## src/rtl/score_fill_ctrl.sv

```systemverilog
// score_fill_ctrl: sequencer that fills the Needleman-Wunsch score matrix in Scores_RAM.
// On start it writes the gap-penalty border (row 0 and column 0). It then visits every
// interior cell row-major: read diag/up/left, take the max of the three candidates,
// and write the result back. The last cell's score is kept on final_score.
//
// Optional feature macro: LEFT_FWD_EN. When defined, the left neighbour is forwarded
// from the previous write (or from i*GAP in column 1), so each cell takes 4 cycles
// instead of 5. RAM contents are the same either way.
//
// Ports:
//   clk, rst          clock (rising edge), asynchronous active-low reset
//   start             one-cycle request, sampled only while idle
//   match             character-compare result for the current i_idx/j_idx
//   i_idx, j_idx      current row-1 / column-1
//   ram_dout          Scores_RAM read data (valid the cycle after a read enable)
//   ram_din, ram_en_din, ram_we, ram_addr_din   write port
//   ram_en_dout, ram_addr_dout                  read port
//   busy, done, final_score                     status and result
module score_fill_ctrl #(
    parameter int N        = 5,
    parameter int ADDR_W   = $clog2(((N+1)*(N+1))-1)+1,
    parameter int GAP      = -2,
    parameter int MATCH    = 1,
    parameter int MISMATCH = -1
) (
    input  logic                    clk,
    input  logic                    rst,
    input  logic                    start,
    input  logic                    match,
    output logic [$clog2(N):0]      i_idx,
    output logic [$clog2(N):0]      j_idx,
    input  logic signed [8:0]       ram_dout,
    output logic signed [8:0]       ram_din,
    output logic                    ram_en_din,
    output logic                    ram_we,
    output logic [ADDR_W-1:0]       ram_addr_din,
    output logic                    ram_en_dout,
    output logic [ADDR_W-1:0]       ram_addr_dout,
    output logic                    busy,
    output logic                    done,
    output logic signed [8:0]       final_score
);

    localparam int unsigned IW = $clog2(N) + 1;
    localparam int unsigned CW = $clog2(2*N + 1) + 1;

    localparam logic signed [9:0]  GAP10      = 10'(GAP);
    localparam logic signed [9:0]  MATCH10    = 10'(MATCH);
    localparam logic signed [9:0]  MISMATCH10 = 10'(MISMATCH);
    localparam logic signed [19:0] GAP20      = 20'(GAP);

    localparam logic [2:0] S_IDLE = 3'd0;
    localparam logic [2:0] S_INIT = 3'd1;
    localparam logic [2:0] S_RD_D = 3'd2;
    localparam logic [2:0] S_RD_U = 3'd3;
    localparam logic [2:0] S_RD_L = 3'd4;
    localparam logic [2:0] S_CALC = 3'd5;
    localparam logic [2:0] S_WR   = 3'd6;
    localparam logic [2:0] S_DONE = 3'd7;

    // Row-major matrix address of (r, c), both in 0..N.
    function automatic logic [ADDR_W-1:0] cell_addr(input logic [IW-1:0] r,
                                                    input logic [IW-1:0] c);
        cell_addr = ADDR_W'(r) * ADDR_W'(N + 1) + ADDR_W'(c);
    endfunction

    // Clamp a 10-bit sum to the 9-bit signed range.
    function automatic logic signed [8:0] sat10(input logic signed [9:0] x);
        if (x > 10'sd255)       sat10 = 9'sh0FF;
        else if (x < -10'sd256) sat10 = 9'sh100;
        else                    sat10 = x[8:0];
    endfunction

    // Border value k*GAP, clamped to the 9-bit signed range.
    function automatic logic signed [8:0] border(input logic [IW-1:0] k);
        logic signed [19:0] p;
        p = $signed(20'(k)) * GAP20;
        if (p > 20'sd255)       border = 9'sh0FF;
        else if (p < -20'sd256) border = 9'sh100;
        else                    border = p[8:0];
    endfunction

    logic [2:0]          state, state_nxt;
    logic [CW-1:0]       cnt_q, cnt_nxt;
    logic [IW-1:0]       i_nxt, j_nxt;
    logic [IW-1:0]       bidx;
    logic signed [8:0]   diag_q, score_q;
`ifndef LEFT_FWD_EN
    logic signed [8:0]   up_q;
`endif

    logic signed [8:0]   din_nxt, final_nxt;
    logic                wr_nxt, rd_nxt, busy_nxt, done_nxt;
    logic [ADDR_W-1:0]   addr_din_nxt, addr_dout_nxt;

    logic signed [8:0]   up_src, left_src;
    logic signed [9:0]   s10, u10, l10;
    logic signed [8:0]   s9, u9, l9, best;

    // Cell score from the latched neighbours and the current match flag.
    always_comb begin
`ifdef LEFT_FWD_EN
        up_src   = ram_dout;
        left_src = (j_idx == '0) ? border(IW'(i_idx + IW'(1))) : score_q;
`else
        up_src   = up_q;
        left_src = ram_dout;
`endif
        s10  = $signed({diag_q[8], diag_q}) + (match ? MATCH10 : MISMATCH10);
        u10  = $signed({up_src[8], up_src}) + GAP10;
        l10  = $signed({left_src[8], left_src}) + GAP10;
        s9   = sat10(s10);
        u9   = sat10(u10);
        l9   = sat10(l10);
        best = s9;
        if (u9 > best) best = u9;
        if (l9 > best) best = l9;
    end

    // Next state, counters, and next values of the registered outputs.
    always_comb begin
        state_nxt     = state;
        cnt_nxt       = cnt_q;
        i_nxt         = i_idx;
        j_nxt         = j_idx;
        bidx          = '0;
        din_nxt       = '0;
        wr_nxt        = 1'b0;
        rd_nxt        = 1'b0;
        addr_din_nxt  = '0;
        addr_dout_nxt = '0;
        busy_nxt      = 1'b0;
        done_nxt      = 1'b0;
        final_nxt     = final_score;

        case (state)
            S_IDLE: begin
                if (start) begin
                    state_nxt = S_INIT;
                    cnt_nxt   = '0;
                end
            end
            S_INIT: begin
                if (cnt_q == CW'(2*N)) begin
                    state_nxt = S_RD_D;
                    i_nxt     = '0;
                    j_nxt     = '0;
                end else begin
                    cnt_nxt = cnt_q + CW'(1);
                end
            end
            S_RD_D: state_nxt = S_RD_U;
`ifdef LEFT_FWD_EN
            S_RD_U: state_nxt = S_CALC;
`else
            S_RD_U: state_nxt = S_RD_L;
`endif
            S_RD_L: state_nxt = S_CALC;
            S_CALC: state_nxt = S_WR;
            S_WR: begin
                if (j_idx < IW'(N - 1)) begin
                    state_nxt = S_RD_D;
                    j_nxt     = IW'(j_idx + IW'(1));
                end else if (i_idx < IW'(N - 1)) begin
                    state_nxt = S_RD_D;
                    i_nxt     = IW'(i_idx + IW'(1));
                    j_nxt     = '0;
                end else begin
                    state_nxt = S_DONE;
                    i_nxt     = '0;
                    j_nxt     = '0;
                end
            end
            S_DONE:  state_nxt = S_IDLE;
            default: state_nxt = S_IDLE;
        endcase

        // Outputs are registered, so they are decoded from the state being entered.
        case (state_nxt)
            S_INIT: begin
                busy_nxt = 1'b1;
                wr_nxt   = 1'b1;
                if (cnt_nxt == '0) begin
                    addr_din_nxt = '0;
                    din_nxt      = '0;
                end else if (cnt_nxt <= CW'(N)) begin
                    bidx         = IW'(cnt_nxt);
                    addr_din_nxt = cell_addr('0, bidx);
                    din_nxt      = border(bidx);
                end else begin
                    bidx         = IW'(cnt_nxt - CW'(N));
                    addr_din_nxt = cell_addr(bidx, '0);
                    din_nxt      = border(bidx);
                end
            end
            S_RD_D: begin
                busy_nxt      = 1'b1;
                rd_nxt        = 1'b1;
                addr_dout_nxt = cell_addr(i_nxt, j_nxt);
            end
            S_RD_U: begin
                busy_nxt      = 1'b1;
                rd_nxt        = 1'b1;
                addr_dout_nxt = cell_addr(i_nxt, IW'(j_nxt + IW'(1)));
            end
            S_RD_L: begin
                busy_nxt      = 1'b1;
                rd_nxt        = 1'b1;
                addr_dout_nxt = cell_addr(IW'(i_nxt + IW'(1)), j_nxt);
            end
            S_CALC: busy_nxt = 1'b1;
            S_WR: begin
                busy_nxt     = 1'b1;
                wr_nxt       = 1'b1;
                addr_din_nxt = cell_addr(IW'(i_nxt + IW'(1)), IW'(j_nxt + IW'(1)));
                din_nxt      = best;
            end
            S_DONE: begin
                done_nxt  = 1'b1;
                final_nxt = score_q;
            end
            default: ;
        endcase
    end

    // State, counters, neighbour latches and registered outputs.
    always_ff @(posedge clk or negedge rst) begin
        if (!rst) begin
            state         <= S_IDLE;
            cnt_q         <= '0;
            i_idx         <= '0;
            j_idx         <= '0;
            diag_q        <= '0;
            score_q       <= '0;
`ifndef LEFT_FWD_EN
            up_q          <= '0;
`endif
            ram_din       <= '0;
            ram_en_din    <= 1'b0;
            ram_we        <= 1'b0;
            ram_addr_din  <= '0;
            ram_en_dout   <= 1'b0;
            ram_addr_dout <= '0;
            busy          <= 1'b0;
            done          <= 1'b0;
            final_score   <= '0;
        end else begin
            state         <= state_nxt;
            cnt_q         <= cnt_nxt;
            i_idx         <= i_nxt;
            j_idx         <= j_nxt;
            ram_din       <= din_nxt;
            ram_en_din    <= wr_nxt;
            ram_we        <= wr_nxt;
            ram_addr_din  <= addr_din_nxt;
            ram_en_dout   <= rd_nxt;
            ram_addr_dout <= addr_dout_nxt;
            busy          <= busy_nxt;
            done          <= done_nxt;
            final_score   <= final_nxt;
            // Read data arrives one cycle after its read state.
            if (state == S_RD_U) diag_q <= ram_dout;
`ifndef LEFT_FWD_EN
            if (state == S_RD_L) up_q <= ram_dout;
`endif
            if (state == S_CALC) score_q <= best;
        end
    end

endmodule

```

## config.mk

```make
export PLATFORM = asap7
export DESIGN_NAME = score_fill_ctrl
export DESIGN_NICKNAME = d
export VERILOG_FILES = /design/src/rtl/score_fill_ctrl.sv
export SDC_FILE = /design/constraint.sdc
export NUM_CORES = 1
export LEC_CHECK = 0
export ABC_AREA = 1
export BUFFER_PORTS_ARGS = -buffer_cell BUFx4_ASAP7_75t_R
export CORE_UTILIZATION = 25
export CORNER = BC
export DETAILED_ROUTE_END_ITERATION = 8
export PLACE_DENSITY = 0.52
export SETUP_SLACK_MARGIN = 30.0
export SYNTH_ARGS = -nofsm -noshare
export SYNTH_HDL_FRONTEND = slang
export SYNTH_SLANG_ARGS = --single-unit
```

## constraint.sdc

```tcl
# times in ps, capacitances in fF
create_clock -name clk -period 630 [get_ports clk]
set_clock_uncertainty 15 [all_clocks]
set_input_delay 126 -clock clk [delete_from_list [all_inputs] [get_ports clk]]
set_output_delay 126 -clock clk [all_outputs]
set_load 2 [all_outputs]
```

# Word level (Yosys, flattened, before mapping)
# Index checks and enable logic that the tools add are counted.
# classes
n_addsub	15
multipliers	3
div_mod_pow	0
n_lt_le_gt_ge	15
eq_ne	15
n_shift	0
muxes	39
n_bitwise	0
n_reduce_logical	5
# ops
op	n
$mux W9	14
$gt A20 B9 Y1 const B	2
$lt A20 B9 Y1 const B	2
$neg A4 Y19	2
$gt A10 B9 Y1 const B	3
$lt A10 B9 Y1 const B	3
$add A7 B4 Y7	4
$eq A3 B3 Y1 const B	8
$pmux W3 S8	1
$pmux W7 S3	1
$add A9 B2 Y10 const B	2
$mux W4	5
$gt A9 B9 Y1	2
$mul A4 B2 Y6 const B	3
$pmux W9 S2	1
$add A4 B1 Y4 const B	4
$pmux W4 S2	2
$mux W7	2
$pmux W7 S2	1
$eq A3 B2 Y1 const B	4
$mux W3	4
$add A9 B10 Y10	1
$mux W10	1
$mux W5	2
13 further kinds	18
# totals
ff_bits	79
latchBits	0
ramBits	0
rom_bits	0
in_bits	13
out_inout_bits	45
elab_cells	107
n_memories	0

# Depth between registers and ports, before layout
# Gate-level depths: netlist of the first run.
# depth
depth_word	11
mapped_depth	33
depth_no_buf	32

# Worst setup path before layout of the first run
# Ideal clock, no wire load.
# synth_path
path_type	input to register
from	in match
to	reg ram_din[1]
setup_ps	15.3
arrival_ps	657.0
t_required_ps	599.7
path_slack_ps	-57.3
cell_stages	32
path_buffers	1
path_cell_list	BUFx6f XOR2x1 INVx2 OAI21x1 AOI21x1 INVx2 NAND2x1 INVx1 AO21x1 FAx1 NAND2x1 INVx2 AOI21x1 AOI21x1 INVx1 XOR2x2 INVx1 NOR2x1 NAND2x1 AOI21x1 NAND2x1 NAND3x1 AOI21x1 NOR2x1 NOR2x1 INVx1 AOI21x1 AOI21x1 AOI21x1 OAI21x1 AOI21x1 OAI21x1
# synth_between
elab_chain_cells	10
word_cells_on_any_way	11
classes_between	add/sub: 1; order compare: 4; mux: 6
# synth_rtl
element	line	rtl
from (decl)	29	input logic match,
$mux W10 *	109	s10 = $signed({diag_q[8], diag_q}) + (match ? MATCH10 : MISMATCH10);
$add A9 B10 Y10 *	109	
$lt A10 B9 Y1	70	else if (x < -10'sd256) sat10 = 9'sh100;
$mux W9	70	
$mux W9 *	69	if (x > 10'sd255) sat10 = 9'sh0FF;
$gt A9 B9 Y1	116	if (u9 > best) best = u9;
$mux W9 *	116	
$gt A9 B9 Y1	117	if (l9 > best) best = l9;
$mux W9 *	117	
$pmux W9 S2 *	179	case (state_nxt)
via din_nxt[1]	92	logic signed [8:0] din_nxt, final_nxt;
to (signal assigned)	252	ram_din <= din_nxt;
to (decl)	33	output logic signed [8:0] ram_din,
# Mark *: on every way through the listed nets, which the timed path passes. The rest lies on a longest branch.
# A chain may end at the register's enable or synchronous reset.

# Worst setup path after layout of the first run
# layout_path
from	in match
to	reg ram_din[2]
# The elaborated chain is that of the path after synthesis.

==> flow_metrics.py, run 1 <==
metrics = {
    "cells_and_area": {
        "fill_cells": 1900,
        "diodes": 0,
        "final_util_pct": 31.1,
        "area_delta_synth_final_pct": 23.8,
        "fin_cells": 1197,
        "nets": 1066,
        "drive_above_1_share_pct": 28.5,
    },
    "timing": {
        "timing.final.ws_setup_ps": 29.5,
        "max_freq_mhz": 1670,
        "fin_crit_ps": 600,
        "setup_violations": 0,
        "slew_headroom_pct": 40.9,
        "rsz0062_at_grt": "yes",
        "maxSlewViolCount": 0,
        "hold_viol": 0,
        "hold_ws_ps": 31.0,
        "tightest_slew_ps": 189,
        "fin_crit_sh_pct": 95.3,
    },
    "detailed_routing": {
        "drtPass1Iterations": 4,
        "ant_nets": 0,
        "drc": 0,
        "wl_per_cell_um": 1.73,
        "wl_mm": 2.07,
        "drt-initial-drc-count": 134,
        "vias_per_cell": 5.97,
        "vias": 7150,
    },
    "clock_tree": {
        "clk_pin_slew_ps": 19,
        "clock-sinks": 79,
        "clockRootBuffer": "BUFx4",
        "htreeDepth": 3,
        "numCtsBuffers": 9,
        "cts_tree": "done",
        "clockBufferDepth": 2,
        "clock_latency_ps": 50,
    },
    "setup_path": {
        "path_delay_family": "compound AO/OA/AOI/OAI gates",
        "cp-end-kind": "flop",
        "cp.arrival_ps": 620,
        "critPathKind": "input pin to flop",
        "cp-start-kind": "input pin",
        "slowest_delay_ps": 34,
        "crit_top_cell": "OAI21x1",
        "worstReg2RegStart": "diag_q[1]",
        "crit_path_max_fanout": 8,
        "rr_worst_depth": 34,
        "cp-startpoint": "match",
        "r2r_end": "ram_din[2]",
        "cp.required_ps": 649,
        "crit_buf_inv": 11,
        "path_depth": 35,
        "cp_slowest_cell": "FAx1",
        "crit_end": "ram_din[2]",
        "reg2reg_setup_slack_ps": 41,
    },
    "placed_design": {
        "place_congestion": 0.543,
        "dpl.cell_count": 1151,
        "portBuffers": 57,
        "post-dp-hpwl_mm": 1.71,
        "dp_slack_ps": -42.0,
    },
    "synthesis": {
        "syn_inst": 825,
        "yosys_warnings": 1,
        "ys_seq_area_share_pct": 30.6,
        "yosys_most_used_dff": "DFFASRHQNx1",
        "async_flop_share_pct": 100,
        "ys_ff_latch": 79,
        "synth_cell_types": 39,
        "syn_area_um2": 98.0,
        "avgSynthCellArea_um2": 0.119,
    },
    "floorplan": {
        "core_um2": 390,
        "die_y_um": 21.8,
        "num_io_pins": 58,
        "core.rowCount": 73,
        "die_w_um": 21.8,
        "start_util_pct": 25.1,
        "dieArea_um2": 475,
    },
    "job": {
        "drv_cap": 0,
    },
    "global_route": {
        "grt_pass1_wl_mm": 3.36,
        "gr-total-overflow": 0,
        "grt_usage_pct": 5.45,
        "grt_max_degree": 80,
        "grt_pass1_vias": 6497,
    },
    "power": {
        "vdd_drop_max_mv": 1.42,
        "fin_total_pwr_mw": 0.571,
        "power_density_nw_per_um2": 4710,
        "p_leak_nw": 70.6,
    },
    "outcome": {
        "outcome": "complete, no violations",
    },
    "worst_hold_path": {
        "hold_class": "flop to flop",
        "holdCritStartpoint": "score_q[8]",
    },
}
[metal layers]
metal | part of all wire, % | up-vias | track usage, % | routed length [um]
M7 | 0 | - | 0 | 0
M6 | 0 | 0 | 0 | 0
M5 | 1.8 | 0 | 1.24 | 38
M4 | 6.9 | 34 | 1.52 | 143
M3 | 46 | 271 | 9.96 | 952
M2 | 45 | 3914 | 14.0 | 940
M1 | - | 2931 | - | -
[placed cells by master (no fill, tap or decap), drive strengths merged, types with 31 or more instances in the layout]
cell / Yosys / layout
AND2: 31 / 31
NOR2: 109 / 109
XOR2: 31 / 31
OAI21: 78 / 78
AOI21: 55 / 55
TIEHI: 1 / 79
DFFASRHQN: 79 / 79
AO21: 62 / 62
INV: 180 / 185
NAND2: 72 / 72
BUF: 28 / 171
[repair_timing]
item / 4_1_cts / 5_1_grt
hold buffers: 0 / 0
endpoints found under the setup margin: 16 / 16
gates resized for setup: 11 / 8
cloned: 1 / 0
pin swaps: 25 / 31
setup buffers: 12 / 17
[how the worst min path moves through the flow]
stage,to,cells past startpoint
final,final_score[8],2
after global routing,final_score[2],2
after CTS,final_score[2],2
after detailed placement,score_q[8],2
after global placement,final_score[8],2
after floorplan,score_q[8],2
[synthesized netlist by cell type (2+ instances only)]
| cell | number | area (um^2) |
|---|---|---|
| AND2x4 | 2 | 0.292 |
| AND2x2 | 29 | 2.54 |
| NAND2x2 | 5 | 0.729 |
| AO32x1 | 18 | 2.10 |
| AND3x1 | 20 | 1.75 |
| AO21x1 | 62 | 5.42 |
| INVx2 | 9 | 0.525 |
| OR2x2 | 9 | 0.787 |
| BUFx2 | 23 | 1.68 |
| NOR3x2 | 2 | 0.583 |
| XOR2x2 | 29 | 4.65 |
| NAND3x1 | 9 | 1.44 |
| OAI21x1 | 78 | 9.10 |
| NOR2x1 | 106 | 9.27 |
| XNOR2x2 | 6 | 0.962 |
| FAx1 | 7 | 1.43 |
| NAND2x1 | 67 | 5.86 |
| BUFx6f | 4 | 0.583 |
| AOI21x1 | 55 | 6.42 |
| XOR2x1 | 2 | 0.350 |
| INVx1 | 170 | 7.44 |
| NOR3x1 | 2 | 0.321 |
| OA21x2 | 15 | 1.53 |
| NOR2x2 | 3 | 0.437 |
| DFFASRHQNx1 | 79 | 29.9 |
[registers in the layout, summed over array words and instances, names as in the netlist]
| name | cells |
|---|---|
| ram_addr_din | 7 |
| up_q | 9 |
| ram_we | 1 |
| diag_q | 9 |
| ram_en_dout | 1 |
| i_idx | 4 |
| state | 3 |
| cnt_q | 5 |
| j_idx | 4 |
| done | 1 |
| ram_addr_dout | 7 |
| ram_din | 9 |
| final_score | 9 |
| busy | 1 |
| score_q | 9 |
[power breakdown]
group	internal, mW	total, mW	switching [mW]	leakage (nW)
Combinational	0.130	0.290	0.160	60.4
Sequential	0.141	0.147	0.00581	8.76
Clock	0.0608	0.134	0.0736	1.48
[worst min-delay path: cells and delay by family (launching register included)]
kind	cells	cell delay, ps
AOI/OAI and AO/OA	1	15
buffers and inverters	1	7
DFF	1	39
[through the flow]
step,area (um^2),setup TNS [ps]
after floorplan,102,-852
after global placement,116,-541
after detailed placement,116,-651
after CTS,119,0
after global routing,121,0
final,121,0
[final cells by class]
cell class,count,area [um^2],area share [%]
clock buffer,11,1.39,1.14
clock inverter,5,0.452,0.373
inverter,180,8.09,6.67
multi-input combinational,537,58.1,47.9
sequential,79,29.9,24.7
tap,146,4.26,3.51
tie,79,3.46,2.85
timing repair buffer,160,15.6,12.9
[cells by family (layout without fill, tap and decap cells)]
group / after synthesis / count (layout) / synth area share, %
xor+xnor: 38 / 38 / 6.27
simple gates: 259 / 259 / 25.3
buf+inv: 208 / 356 / 10.6
flops: 79 / 79 / 30.6
fa+ha+maj: 7 / 7 / 1.46
compound gates: 233 / 233 / 25.8
other cells: 1 / 79 / 0.0446
(Power assumes the default switching activity.)
==> inputs of run 2 (changes only) <==
- CORE_UTILIZATION: 25 -> 38
- CTS_CLUSTER_DIAMETER: default -> 30
- CTS_CLUSTER_SIZE: default -> 12
- PLACE_DENSITY: 0.52 -> 0.68
==> run 2 against run 1 <==
  * Cell area decreased by 2.0%
  * Non-clock buffer count decreased by 10
  * Wire length decreased by 7.5%
  * Critical path depth decreased by 1
  * Register-to-register slack about the same
  * Via count decreased by 0.94%
  * Sequential cell count unchanged
  * Global-route usage increased by 2.0 points
  * Clock power decreased by 6%
  * Sequential share of layout area increased by 0.50 points
  * Largest cell class unchanged
==> flow_metrics.py, run 2 (synthesis results as in run 1) <==
metrics = {
    "cells_and_area": {
        "final_common_cell": "INVx1",
        "diodes": 0,
        "area_delta_synth_final_pct": 21.4,
        "layout_common_cells": "INVx1 (170), NOR2x1 (103), BUFx3 (88)",
        "nets": 1056,
        "drive_above_1_share_pct": 27.1,
    },
    "placed_design": {
        "portBuffers": 57,
        "post-dp-hpwl_mm": 1.58,
        "place_congestion": 0.577,
    },
    "timing": {
        "hold_viol": 0,
        "fin_tns_setup_ps": 0,
        "max_freq_mhz": 1650,
        "slew_headroom_pct": 48.2,
        "fin_crit_ps": 608,
        "rsz0062_at_grt": "yes",
        "tightest_slew_ps": 166,
        "maxSlewViolCount": 0,
        "setup_violations": 0,
        "fin_crit_sh_pct": 96.4,
    },
    "power": {
        "pwr-share-seq_pct": 26.6,
        "power_frac_comb_pct": 50.7,
        "fin_total_pwr_mw": 0.553,
        "vdd_drop_max_mv": 1.60,
        "power.internal_mw": 0.320,
        "power_density_nw_per_um2": 4650,
        "switchingPower_mw": 0.233,
        "swShare_pct": 42.1,
        "clock_power_share_pct": 22.7,
        "p_leak_nw": 68.9,
    },
    "setup_path": {
        "crit_path_max_fanout": 8,
        "crit_buf_inv": 8,
        "cp_slowest_cell": "FAx1",
        "path_delay_family": "compound AO/OA/AOI/OAI gates",
        "rr_worst_depth": 33,
        "crit_top_cell": "OAI21x1",
        "slowest_delay_ps": 52,
        "path_depth": 34,
        "critPathKind": "input pin to flop",
        "cp.required_ps": 648,
        "cp-end-kind": "flop",
        "cp-start-kind": "input pin",
        "cp.arrival_ps": 625,
    },
    "clock_tree": {
        "cts_tree": "done",
        "cts_hold_buf": 0,
        "clockBufferDepth": 2,
        "clk_pin_slew_ps": 19,
        "htreeDepth": 3,
        "numCtsBuffers": 9,
        "clockRootBuffer": "BUFx4",
        "clock_latency_ps": 49,
        "clock-sinks": 79,
    },
    "floorplan": {
        "core.rowCount": 59,
        "start_util_pct": 38.5,
        "die_y_um": 18.1,
        "die_w_um": 18.1,
        "dieArea_um2": 326,
        "num_io_pins": 58,
        "core_um2": 255,
    },
    "detailed_routing": {
        "vias": 7083,
        "wl_per_cell_um": 1.66,
        "drc": 0,
        "drt-initial-drc-count": 115,
        "ant_nets": 0,
        "drtPass1Iterations": 4,
        "wl_mm": 1.92,
        "vias_per_cell": 6.12,
    },
    "global_route": {
        "grt_pass1_wl_mm": 3.15,
        "grt_usage_pct": 7.41,
        "grt_pass1_vias": 6468,
        "gr-total-overflow": 0,
        "grt_max_degree": 80,
    },
    "outcome": {
        "outcome": "complete, no violations",
    },
    "worst_hold_path": {
        "whs_path_depth": 2,
        "hold_class": "flop to flop",
    },
    "job": {
        "drv_cap": 0,
    },
}
## run 2: cell count changes in the layout (fill, tap and decap cells not counted), sizes merged
cell,before,now
BUF,171,161
INV,185,184
## run 2: worst paths after layout
path / start / to / slack (ps)
hold / removal: score_q[2] / final_score[2] / 31
setup reg to reg: diag_q[1] / ram_din[4] / 41
min in group asynchronous: rst / i_idx[0] / 82
hold reg to reg: score_q[2] / final_score[2] / 31
max in group asynchronous: rst / final_score[0] / 470
setup / recovery: match / ram_din[4] / 22
## run 2: worst register-to-register path: cells and delay by family (launching register included)
family / cells / stage delay (ps)
compound gates: 15 / 204
simple gates: 9 / 117
buf+inv: 7 / 96
fa+ha+maj: 2 / 80
flops: 1 / 63
## run 2: final cells by class
cell class                      count  area, um^2
Multi-Input combinational cell    537        57.9
Clock inverter                      4       0.350
Tap cell                          118        3.44
Fill cell                        1318         136
Clock buffer                       11        1.33
Sequential cell                    79        29.9
Timing Repair Buffer              150        14.4
Inverter                          180        8.03
Tie cell                           79        3.46
## run 2: timing repair
action                     CTS  global route
resized for setup            7             0
pin swaps                   34            20
setup endpoints to repair   16            16
setup buffers                9             7
gates cloned                 1             0
## run 2: metrics by stage
stage / hold slack [ps] / cells / utilization (%) / setup WS (ps) / instance area (um^2)
finish: 30.6 / 1158 / 46.7 / 22.4 / 119
global route: 31.9 / 1158 / 46.7 / -0.157 / 119
CTS: 31.3 / 1151 / 46.4 / 23.9 / 118
detailed placement: 32.9 / 1126 / 45.3 / -38.1 / 115
global placement: 32.8 / 1126 / 45.3 / -31.6 / 115
floorplan: 31.5 / 903 / - / -55.2 / 102
## run 2: layer usage
layer  GRT usage (%)  wire length, um  vias up
M2              18.6              792     3836
M4              1.81              162       32
M6                 0                0        0
M7                 0                0        -
M3              14.4              929      306
M1                 -                -     2907
M5              1.48               33        2
## run 2: power groups by stage
stage	registers, mW	clock network, mW	logic, mW
2_1_floorplan	0.149	0	0.200
3_3_place_gp	0.151	0	0.267
3_5_place_dp	0.151	0	0.268
4_1_cts	0.147	0.128	0.276
5_1_grt	0.147	0.133	0.294
6_report	0.147	0.126	0.280
==> inputs of run 3 (changes only) <==
- CORE_UTILIZATION: 38 -> 50
- PLACE_DENSITY: 0.68 -> 0.82
==> run 3 against run 2 <==
  * Total power rose by 0.42%
  * Critical path depth unchanged
  * Worst setup slack improved by 20 ps
  * Hold slack better by 2.5 ps
  * Critical endpoint is now score_q[7]
  * Clock power hardly changed
  * Clock-buffer cell count did not move
  * Global-route usage rose by 1.7 points
  * Die area fell by 22%
==> flow_metrics.py, run 3 (synthesis results as in run 1) <==
metrics = {
    "floorplan": {
        "core_um2": 192,
        "dieArea_um2": 256,
        "core.rowCount": 51,
        "die_w_um": 16.0,
        "num_io_pins": 58,
        "start_util_pct": 51.1,
        "die_y_um": 16.0,
    },
    "global_route": {
        "grt_pass1_vias": 6834,
        "grt_max_degree": 80,
        "grt_usage_pct": 9.12,
        "gr-total-overflow": 0,
        "grt_pass1_wl_mm": 3.14,
    },
    "timing": {
        "tightest_slew_ps": 149,
        "maxSlewViolCount": 0,
        "timing.final.ws_setup_ps": 42.1,
        "rsz0062_at_grt": "yes",
        "fin_crit_ps": 588,
        "hold_viol": 0,
        "slew_headroom_pct": 53.6,
        "max_freq_mhz": 1700,
        "fin_crit_sh_pct": 93.3,
        "setup_violations": 0,
        "hold_ws_ps": 33.0,
    },
    "power": {
        "power_density_nw_per_um2": 4670,
        "fin_total_pwr_mw": 0.555,
        "vdd_drop_max_mv": 1.54,
        "p_leak_nw": 69.2,
    },
    "detailed_routing": {
        "drt-initial-drc-count": 179,
        "ant_nets": 0,
        "wl_m2_um": 676,
        "wl_per_cell_um": 1.65,
        "vias": 7262,
        "wl_mm": 1.88,
        "top_layer": "M5",
        "wl_m4_um": 190,
        "vias_per_cell": 6.38,
        "wl_m3_um": 974,
        "drc": 0,
        "drtPass1Iterations": 3,
    },
    "clock_tree": {
        "htreeDepth": 3,
        "clockRootBuffer": "BUFx4",
        "cts_tree": "done",
        "clockBufferDepth": 2,
        "numCtsBuffers": 9,
        "clock_latency_ps": 49,
        "clk_pin_slew_ps": 20,
        "clock-sinks": 79,
    },
    "cells_and_area": {
        "area_delta_synth_final_pct": 21.2,
        "nets": 1052,
        "drive_above_1_share_pct": 27.1,
        "layout_common_cells": "INVx1 (170), NOR2x1 (102), BUFx3 (80)",
        "final_util_pct": 61.9,
        "final_common_cell": "INVx1",
        "post-route-cell-area_um2": 119,
        "diodes": 0,
    },
    "placed_design": {
        "postPlaceCellArea_um2": 115,
        "post-dp-hpwl_mm": 1.54,
        "dp_slack_ps": -40.2,
        "place_congestion": 0.580,
        "portBuffers": 57,
    },
    "setup_path": {
        "rr_worst_depth": 33,
        "critPathKind": "input pin to flop",
        "crit_path_max_fanout": 8,
        "cp-start-kind": "input pin",
        "cp_slowest_cell": "FAx1",
        "cp.required_ps": 647,
        "slowest_delay_ps": 29,
        "cp-end-kind": "flop",
        "crit_top_cell": "OAI21x1",
        "cp.arrival_ps": 605,
    },
    "worst_hold_path": {
        "hold_class": "flop to flop",
        "whs_path_depth": 2,
    },
    "outcome": {
        "outcome": "complete, no violations",
    },
    "job": {
        "drv_cap": 0,
    },
}
run 3: cell count changes in the layout (fill, tap and decap cells not counted), sizes merged:
cell | before | now
CKINVDC | 0 | 1
BUF | 161 | 157
run 3: worst max-delay path, delay by kind of cell:
family,cells,cell delay [ps]
buffers and inverters,10,145
AO/OA/AOI/OAI,16,196
adder cells (fa/ha/maj),2,46
AND/OR/NAND/NOR,6,82
run 3: metrics by stage:
stage / setup TNS, ps / std cells
after detailed placement: -611 / 1105
after CTS: 0 / 1131
final: 0 / 1139
after floorplan: -852 / 903
after global routing: 0 / 1139
after global placement: -483 / 1105
run 3: final cells by class:
type,instances,area (um^2)
Inverter,180,8.05
Tie cell,79,3.46
Fill cell,1010,73.1
Sequential cell,79,29.9
Clock inverter,5,0.685
Tap cell,102,2.97
Multi-Input combinational cell,537,58.1
Clock buffer,11,1.22
Timing Repair Buffer,146,14.3
run 3: path summary, 6_finish.rpt:
| check | slack (ps) | start | end |
|---|---|---|---|
| worst max-delay path | 42 | match | score_q[7] |
| worst min-delay path | 33 | score_q[1] | final_score[1] |
| worst max register to register | 59 | diag_q[1] | score_q[7] |
| worst min register to register | 33 | score_q[1] | final_score[1] |
| max in group asynchronous | 474 | rst | score_q[7] |
| min in group asynchronous | 83 | rst | i_idx[2] |
run 3: per-layer routing:
layer | global-route usage, % | vias up
M1 | - | 2903
M2 | 21.3 | 3929
M3 | 19.0 | 400
M4 | 1.77 | 30
M5 | 2.07 | 0
M6 | 0 | 0
M7 | 0 | -
run 3: where the power goes:
part	internal (mW)	leakage [nW]	switching, mW
clock network	0.0528	1.33	0.0720
registers	0.141	8.76	0.00588
logic	0.124	59.1	0.159
total	0.318	69.2	0.237
run 3: timing repair:
item	CTS	global route
setup buffers	8	8
endpoints found under the setup margin	16	16
gates resized for setup	5	6
endpoints found under the hold margin	0	0
cloned	2	0
pin swaps	30	29
hold buffers	0	0
